File: src/rtl/d2d_link_rx.sv
// d2d_link_rx: receive end of the die-to-die link.
// Reassembles byte-wide flits into {addr,data} packets and buffers them in a
// first-word-fall-through FIFO. Credits are returned to the link transmitter
// as buffer entries free up or as packets are discarded.
// Optional feature macro: D2D_RX_PARITY_EN adds a trailing XOR parity flit
// that is checked before a packet is committed.
module d2d_link_rx #(
  parameter int DATA_W = 32,
  parameter int ADDR_W = 16,
  parameter int DEPTH  = 4
) (
  input  logic              clk,
  input  logic              rst,
  input  logic              linkValid,
  input  logic              linkSof,
  input  logic [7:0]        linkData,
  output logic [1:0]        linkCreditRet,
  output logic [DATA_W-1:0] dstData,
  output logic [ADDR_W-1:0] dstAddr,
  output logic              dstValid,
  input  logic              dstReady,
  output logic [2:0]        errSticky
);

  localparam int ADDR_B = ADDR_W / 8;
  localparam int DATA_B = DATA_W / 8;
  localparam int NFLIT  = ADDR_B + DATA_B;
  localparam int PKT_W  = ADDR_W + DATA_W;
  localparam int CNT_W  = $clog2(NFLIT + 1);
  localparam int PTR_W  = $clog2(DEPTH);

  localparam logic [CNT_W-1:0] CNT_ONE  = CNT_W'(1);
  localparam logic [CNT_W-1:0] CNT_ADDR = CNT_W'(ADDR_B);
  localparam logic [CNT_W-1:0] CNT_LAST = CNT_W'(NFLIT);
  localparam logic [PTR_W:0]   CNT_FULL = (PTR_W + 1)'(DEPTH);

`ifdef D2D_RX_PARITY_EN
  typedef enum logic [2:0] {IDLE, ADDR, DATA, PAR, COMMIT} state_t;
`else
  typedef enum logic [2:0] {IDLE, ADDR, DATA, COMMIT} state_t;
`endif

  // state after the first flit of a packet has been taken
  localparam state_t FIRST_STATE = (ADDR_B > 1) ? ADDR : DATA;

  state_t           state, stateNext;
  logic [CNT_W-1:0] flitCnt, cntNext;
  logic             startPkt, shiftFlit, discard, framErr, parErr, commit;
  logic [PKT_W-1:0] asmPkt;

  logic [PKT_W-1:0] mem [DEPTH];
  logic [PTR_W-1:0] wrPtr, rdPtr;
  logic [PTR_W:0]   count;
  logic             full, doPop, doWrite, overflow;
  logic [PKT_W-1:0] headPkt;

`ifdef D2D_RX_PARITY_EN
  logic [7:0] parAcc;
`endif

  // Sum of per-cycle credit sources; at most two so it always fits in 2 bits
  function automatic logic [1:0] creditSum(input logic a, input logic b);
    return {1'b0, a} + {1'b0, b};
  endfunction

  // Assembly FSM state and flit counter
  always_ff @(posedge clk) begin
    if (rst) begin
      state   <= IDLE;
      flitCnt <= '0;
    end else begin
      state   <= stateNext;
      flitCnt <= cntNext;
    end
  end

  // Next-state decode: packet start, byte shifting, discard and error flags
  always_comb begin
    stateNext = state;
    cntNext   = flitCnt;
    startPkt  = 1'b0;
    shiftFlit = 1'b0;
    discard   = 1'b0;
    framErr   = 1'b0;
    parErr    = 1'b0;
    commit    = 1'b0;
    case (state)
      IDLE: begin
        if (linkValid) begin
          if (linkSof) startPkt = 1'b1;
          else         framErr  = 1'b1;
        end
      end
      ADDR, DATA: begin
        if (linkValid) begin
          if (linkSof) begin
            // a new packet aborts the one in flight; its buffer credit goes back
            startPkt = 1'b1;
            discard  = 1'b1;
            framErr  = 1'b1;
          end else begin
            shiftFlit = 1'b1;
          end
        end
      end
`ifdef D2D_RX_PARITY_EN
      PAR: begin
        if (linkValid) begin
          if (linkSof) begin
            startPkt = 1'b1;
            discard  = 1'b1;
            framErr  = 1'b1;
          end else if (linkData == parAcc) begin
            stateNext = COMMIT;
          end else begin
            discard   = 1'b1;
            parErr    = 1'b1;
            stateNext = IDLE;
            cntNext   = '0;
          end
        end
      end
`endif
      COMMIT: begin
        commit    = 1'b1;
        stateNext = IDLE;
        cntNext   = '0;
        if (linkValid) begin
          if (linkSof) startPkt = 1'b1;
          else         framErr  = 1'b1;
        end
      end
      default: begin
        stateNext = IDLE;
        cntNext   = '0;
      end
    endcase

    if (shiftFlit) begin
      cntNext = flitCnt + CNT_ONE;
      if (cntNext == CNT_LAST) begin
`ifdef D2D_RX_PARITY_EN
        stateNext = PAR;
`else
        stateNext = COMMIT;
`endif
      end else if (cntNext >= CNT_ADDR) begin
        stateNext = DATA;
      end else begin
        stateNext = ADDR;
      end
    end

    if (startPkt) begin
      cntNext   = CNT_ONE;
      stateNext = FIRST_STATE;
    end
  end

  // Packet assembly: MSB byte first, address bytes land in the upper bits
  always_ff @(posedge clk) begin
    if (startPkt)       asmPkt <= PKT_W'(linkData);
    else if (shiftFlit) asmPkt <= {asmPkt[PKT_W-9:0], linkData};
  end

`ifdef D2D_RX_PARITY_EN
  // Running XOR over address and data bytes for the trailing parity flit
  always_ff @(posedge clk) begin
    if (startPkt)       parAcc <= linkData;
    else if (shiftFlit) parAcc <= parAcc ^ linkData;
  end
`endif

  assign full     = (count == CNT_FULL);
  assign dstValid = (count != '0);
  assign doPop    = dstValid & dstReady;
  // a pop in the same cycle frees the slot, so a full FIFO can still accept
  assign doWrite  = commit & (~full | doPop);
  assign overflow = commit & full & ~doPop;
  assign headPkt  = mem[rdPtr];
  assign dstAddr  = dstValid ? headPkt[PKT_W-1 -: ADDR_W] : '0;
  assign dstData  = dstValid ? headPkt[DATA_W-1:0]        : '0;

  // Packet buffer storage
  always_ff @(posedge clk) begin
    if (doWrite) mem[wrPtr] <= asmPkt;
  end

  // FIFO pointers and occupancy
  always_ff @(posedge clk) begin
    if (rst) begin
      wrPtr <= '0;
      rdPtr <= '0;
      count <= '0;
    end else begin
      if (doWrite) wrPtr <= wrPtr + 1'b1;
      if (doPop)   rdPtr <= rdPtr + 1'b1;
      case ({doWrite, doPop})
        2'b10:   count <= count + 1'b1;
        2'b01:   count <= count - 1'b1;
        default: count <= count;
      endcase
    end
  end

  // Credit return and sticky error flags
  always_ff @(posedge clk) begin
    if (rst) begin
      linkCreditRet <= '0;
      errSticky     <= '0;
    end else begin
      linkCreditRet <= creditSum(doPop, discard);
      errSticky     <= errSticky | {overflow, framErr, parErr};
    end
  end

endmodule
File: config.mk
export PLATFORM = asap7
export DESIGN_NAME = d2d_link_rx
export DESIGN_NICKNAME = d
export VERILOG_FILES = /design/src/rtl/d2d_link_rx.sv
export SDC_FILE = /design/constraint.sdc
export NUM_CORES = 1
export LEC_CHECK = 0
export BUFFER_PORTS_ARGS = -buffer_cell BUFx2_ASAP7_75t_R
export CAP_MARGIN = 20
export CORE_MARGIN = 0.75
export CORE_UTILIZATION = 28
export CORNER = WC
export CTS_CLUSTER_DIAMETER = 50
export DETAILED_ROUTE_END_ITERATION = 16
export PLACE_DENSITY = 0.5
export SLEW_MARGIN = 10
export SYNTH_ARGS = -nofsm -noshare
export SYNTH_HDL_FRONTEND = slang
export SYNTH_SLANG_ARGS = --single-unit
File: constraint.sdc
# times in ps, capacitances in fF
create_clock -name clk -period 510 [get_ports clk]
set_input_delay 127.5 -clock clk [delete_from_list [all_inputs] [get_ports clk]]
set_output_delay 127.5 -clock clk [all_outputs]
set_load 2 [all_outputs]
==> reports/results.txt, run 1 <==
First DRT Iteration DRCs -> 248
Vias in the first global route -> 10505
Post-DP HPWL -> 2477 um
Setup tns final -> -3742 ps
GRT Residual Overflow -> 0
Vias per cell -> 7.272
Tightest hold margin -> 42.90 ps
Starting Density -> 0.2818
IO buf count -> 65
Reg clk slew, reported paths -> 23 ps
Kind of end point of the critical path -> primary output
Worst R2R Path Depth -> 5
Worst r2r dst -> mem[0][1]
# clock sinks -> 258
Max Buffers Root-to-Sink -> 3
Post-synthesis average cell area -> 0.1315 sq um
Post-synthesis sequential area ratio -> 0.4225
Crit share post-route -> 1.163
Synth cell types -> 31
Arr. time, crit path -> 466 ps
Syn Inst Count -> 1354
Largest net degree at the start of global routing -> 65
Placer Congestion -> 0.5273
Core area -> 631.9 sq um
M2 WL -> 1730 um
Failing checks -> negative setup slack
Post-route ant nets -> 0
Tot Pwr -> 0.001202 W
Setup Skew -> 11.85 ps
GRT Total Usage -> 0.06853
Crit path launch type -> register
Pre-antenna DRT Iters -> 4
Max VDD drop -> 2.249 mV
Synth Cell Area -> 178.1 sq um
H-tree Lvls -> 1
M4 wire length -> 211 um
Die footprint -> 713.7 sq um
Syn. warnings -> 1
Status -> finished with violations
CTS tree -> built
Internal reg-to-reg setup slack -> 48 ps
Layout area overhead -> 7.607%
TritonCTS Buffers -> 17
Vias post-DR -> 11519
Syn nets -> 1367
Global-route wire length before repair -> 6117 um
Synth top area share -> 0.4225
Top Ports -> 67
RSZ-0062 raised after global routing -> true
Nets -> 1357
Share of layout cells above drive strength 1 -> 0.3442
Critical path type -> register to primary output
Crit path max fanout -> 28
ANT cells -> 0
Num rows -> 93
Worst setup path end -> dstAddr[2]
Final wirelength -> 4120 um
Die width -> 26.72 um
Skew-Pair Late Insertion Delay -> 122 ps
Fin. Hold Viols -> 0
Worst endpoint required time -> 383 ps
Flops & latches, synth -> 258
Cell Pwr Density -> 6273 mW/mm^2
DRC viols -> 0
Max-cap viol count -> 0
Synth top area cells -> DFFHQNx1 42%, NAND2x1 9.7%, OA211x2 9.1%, OA21x2 8.0%, AOI21x1 7.7%
Fmax -> 1686 MHz
Clock root buffer -> BUFx8
Max transition margin -> 0.2646
# setup viols final -> 48
M3 WL -> 2109 um
Wire per inst -> 2.601 um
Leading area contributor after synthesis -> DFFHQNx1
Min Tclk post-route -> 593.2 ps
P_leak -> 2738 nW
R2R Path Start -> state[0]
Worst slew pin tran -> 235.3 ps
Type of the worst min-delay path -> primary input to register
Slew Limit Fails -> 0
Hold_buf cts -> 0
Fin worst setup slack -> -83.18 ps
DIE HEIGHT -> 26.72 um
layout make-up:
cell class | instances | area (sq um)
clock buffers | 25 | 6.474
multi-input cells | 797 | 80.86
flip-flops and latches | 258 | 75.31
well taps | 233 | 6.794
repair buffers | 128 | 15.80
fillers | 2812 | 440.3
tie cells | 1 | 0.04374
clock inverters | 1 | 0.1166
inverters | 141 | 6.197
worst min-delay path by stage:
stage | from | to | slack, ps | cells after the start
6_report | linkData[4] | asmPkt[4] | 43 | 2
5_1_grt | linkData[1] | asmPkt[1] | 35 | 2
4_1_cts | linkData[1] | asmPkt[1] | 38 | 2
3_5_place_dp | mem[2][19] | mem[2][19] | 78 | 1
3_3_place_gp | mem[2][20] | mem[2][20] | 78 | 1
2_1_floorplan | mem[2][18] | mem[2][18] | 76 | 1
registers in the layout, summed over array words and instances, names as in the netlist, named ones only:
register	flops
asmPkt	48
count	3
state	2
rdPtr	2
linkCreditRet	2
mem	192
flitCnt	3
wrPtr	2
errSticky	2
kinds of logic (layout without fill, tap and decap cells):
family,count (synthesis),after routing,share of synthesized area
compound gates,440,440,0.2714
xor+xnor,7,7,0.006305
buf+inv,298,295,0.1241
flops,258,258,0.4225
other cells,1,1,0.0002457
simple gates,350,350,0.1755
per-layer routing:
| metal | GRT usage | part of all wire | vias to the layer above |
|---|---|---|---|
| M3 | 0.1471 | 0.51 | 371 |
| M5 | 0.01022 | 0.017 | 0 |
| M4 | 0.01031 | 0.051 | 73 |
| M6 | 0 | 0 | 0 |
| M2 | 0.1626 | 0.42 | 6608 |
| M7 | 0 | 0 | - |
| M1 | - | - | 4467 |
where the power goes:
part	leakage, nW	total [W]	internal, W	switching (W)
registers	757	0.000577	0.000535	0.0000416
logic	1840	0.000250	0.000148	0.000100
clock network	140	0.000375	0.000208	0.000167
total	2740	0.00120	0.000890	0.000309
Yosys cell counts, drive strengths merged:
library cell and count:
OAI21 1, BUF 157, NAND3 2, AOI211 2
XOR2 2, NOR2 5, OA21 140, INV 141
AO32 1, NOR3 2, OR5 1, AOI21 118
TIELO 1, OR3 5, AND4 2, AND2 9
AO221 1, NAND2 201, OR2 4, OA211 139
XNOR2 5, AO21 38, AND3 119, DFFHQN 258
placed cells by master (no fill, tap or decap), drive strengths merged:
cell    instances
AO32            1
NAND2         201
AND4            2
XOR2            2
OA21          140
AO21           38
OR5             1
BUF           153
AO221           1
XNOR2           5
OR3             5
OA211         139
AOI211          2
OAI21           1
AND3          119
INV           142
TIELO           1
DFFHQN        258
AND2            9
AOI21         118
NOR3            2
NAND3           2
NOR2            5
OR2             4
worst max-delay path, stage by stage (launching register included):
cell,delay (ps)
DFFHQNx3,113
BUFx6f,48
BUFx16f,39
OA211x2,60
OA21x2,38
BUFx2,33
repair_timing:
item | CTS | global route
setup endpoints to repair | 49 | 49
setup buffers | 7 | 1
cloned | 10 | 3
resized for setup | 96 | 13
pin swaps | 24 | 16
stage by stage:
step	util	std cells	setup WS, ps	area, sq um
2_1_floorplan	-	1354	47.95	178.1
3_3_place_gp	0.2820	1537	31.71	178.2
3_5_place_dp	0.2820	1537	31.90	178.2
4_1_cts	0.3018	1580	-86.63	190.7
5_1_grt	0.3032	1584	-98.50	191.6
6_report	0.3032	1584	-83.18	191.6
Note: power is estimated with default switching activity, not from simulation.
==> inputs of run 2 (changes only) <==
- GPL_TIMING_DRIVEN: default -> 0
==> run 2 against run 1 <==
The flow still finishes with violations (negative setup slack). Sequential power barely moved. Register-to-register slack got worse by 12 ps. Non-clock buffer count rose by 108. First-iteration DRC count fell by 5.2%. Global-route usage rose by 0.67 points. Clock-buffer cell count did not move. Critical path type unchanged. Largest cell class unchanged. Largest power group unchanged.
==> reports/results.txt, run 2 (same netlist as run 1, synthesis figures left out) <==
Status -> finished with violations
Failing checks -> negative setup slack
Vias per cell -> 7.126 (-2.0%)
Max VDD drop -> 1.954 mV (-13%)
Placer Congestion -> 0.5499 (+4.3%)
IO buf count -> 61 (-6.2%)
P_leak -> 3219 nW (+18%)
Die width -> 26.72 um (unchanged)
Worst slew pin tran -> 135.7 ps (-99.66 ps)
Critical path type -> register to primary output
Top Ports -> 67 (unchanged)
Cell Pwr Density -> 6094 mW/mm^2 (-2.9%)
Post-route ant nets -> 0 (unchanged)
Arr. time, crit path -> 474 ps (+8 ps)
Max Buffers Root-to-Sink -> 3 (unchanged)
CTS tree -> built
Crit path max fanout -> 6 (-79%)
Layout area overhead -> 15.10%
ANT cells -> 0 (unchanged)
Vias in the first global route -> 10798 (+2.8%)
Core area -> 631.9 sq um (unchanged)
Skew-Pair Late Insertion Delay -> 125 ps (+3 ps)
DRC viols -> 0 (unchanged)
Nets -> 1465 (+8.0%)
Starting Density -> 0.2818 (unchanged)
Final wirelength -> 4531 um (+10%)
Worst endpoint required time -> 383 ps (about the same)
Type of the worst min-delay path -> primary input to register
Post-DP HPWL -> 3217 um (+30%)
Die footprint -> 713.7 sq um (unchanged)
GRT Residual Overflow -> 0 (unchanged)
R2R Path Start -> state[0]
Crit path launch type -> register
Max transition margin -> 0.5760 (+0.3114)
Largest Register -> mem
CP top delay family -> buffers and inverters
Core Util, Final -> 0.3243 (+0.02111)
DIE HEIGHT -> 26.72 um (unchanged)
Cell Count, Final, Fillers Out -> 1695 (+7.0%)
HP Start -> linkData[6]
Clock root buffer -> BUFx8
Largest net degree at the start of global routing -> 22 (-66%)
Min Tclk post-route -> 601.5 ps (+8.290 ps)
Fin worst setup slack -> -91.47 ps (-8.290 ps)
First DRT Iteration DRCs -> 235 (-5.2%)
Setup WS pre-CTS -> -61.35 ps (-93.25 ps)
Reg clk slew, reported paths -> 23 ps (about the same)
Worst stage delay on the critical path -> 106 ps (-7 ps)
Dpl cells -> 1648 (+7.2%)
Leading cell type in the layout, fill and taps excluded -> DFFHQNx1
Kind of end point of the critical path -> primary output
H-tree Lvls -> 1 (unchanged)
Vias post-DR -> 12079 (+4.9%)
Wire per inst -> 2.673 um (+2.8%)
Top flop regs -> mem x192, asmPkt x48
Crit share post-route -> 1.179 (+0.01626)
RSZ-0062 raised after global routing -> true
Fin. Hold Viols -> 0 (unchanged)
Max-cap viol count -> 0 (unchanged)
Critical path buffers and inverters -> 4 (+1)
Setup Skew -> 11.96 ps (+0.1123 ps)
# setup viols final -> 48 (unchanged)
Num rows -> 93 (unchanged)
CP Cell Sequence -> BUFx3 -> BUFx12f -> BUFx12f -> OA211x2 -> OA21x2 -> BUFx6f
Pre-antenna DRT Iters -> 4 (unchanged)
TritonCTS Buffers -> 17 (unchanged)
Most frequent CP cell -> BUFx12f
Global-route wire length before repair -> 6551 um (+7.1%)
Fmax -> 1663 MHz (-1.4%)
Critical-path top delay cell -> DFFHQNx1
# clock sinks -> 258 (unchanged)
GRT Total Usage -> 0.07524 (+0.006709)
Slew Limit Fails -> 0 (unchanged)
Setup tns final -> -4112 ps (-370.2 ps)
Most frequent cells in the layout -> 258 x DFFHQNx1, 197 x NAND2x1, 140 x INVx1, 140 x OA21x2, 139 x OA211x2
Share of layout cells above drive strength 1 -> 0.3906 (+0.04637)
Max FFs per register -> 192 (unchanged)
run 2: cell types whose count changed in the layout (fill, tap and decap cells not counted), sizes merged:
cell / previous run / this run
BUF: 153 / 261
INV: 142 / 145
run 2: worst paths after layout:
path	to	slack (ps)	cells after the start
setup / recovery	dstData[16]	-91	6
hold / removal	asmPkt[6]	39	2
setup reg to reg	mem[1][42]	35	6
hold reg to reg	mem[2][3]	78	1
run 2: layer usage:
layer | wire (um) | share of wire | track usage
M2 | 1990 | 0.44 | 0.1849
M3 | 2242 | 0.49 | 0.1578
M4 | 220 | 0.049 | 0.009982
M5 | 77 | 0.017 | 0.01061
M6 | 0 | 0 | 0
M7 | 0 | 0 | 0
run 2: area by class of cell:
cell class                      instances  area (sq um)
Buffer                                157         19.17
Tie cell                                1       0.04374
Fill cell                            2962         426.9
Clock buffer                           25         5.905
Multi-Input combinational cell        797         80.88
Tap cell                              233         6.794
Clock inverter                          4        0.3937
Timing Repair Buffer                   79         10.34
Inverter                              141         6.182
Sequential cell                       258         75.23
run 2: metrics by stage:
step / hold WS, ps / area (sq um) / power, W
2_1_floorplan: 75.78 / 178.1 / 0.0007790
3_3_place_gp: 77.83 / 189.3 / 0.0008455
3_5_place_dp: 78.37 / 189.3 / 0.0008465
4_1_cts: 35.17 / 204.5 / 0.001258
5_1_grt: 33.52 / 204.9 / 0.001285
6_report: 39.19 / 204.9 / 0.001249
run 2: worst register-to-register path: stages, from the launching register on:
cell,delay [ps]
DFFHQNx1,112
NOR2x1,65
OA211x2,97
NAND2x1,54
BUFx4f,60
BUFx6f,50
AOI21x1,20
run 2: report_power, final:
group | total, W | switching, W | internal, W
registers | 0.000578 | 0.0000427 | 0.000534
logic | 0.000310 | 0.000113 | 0.000195
clock network | 0.000361 | 0.000172 | 0.000188
run 2: what timing repair did:
item / CTS / global route
resized for setup: 209 / 5
gates cloned: 5 / 0
endpoints found under the setup margin: 49 / 49
setup buffers: 12 / 1
pin swaps: 80 / 12
hold buffers: 0 / 0
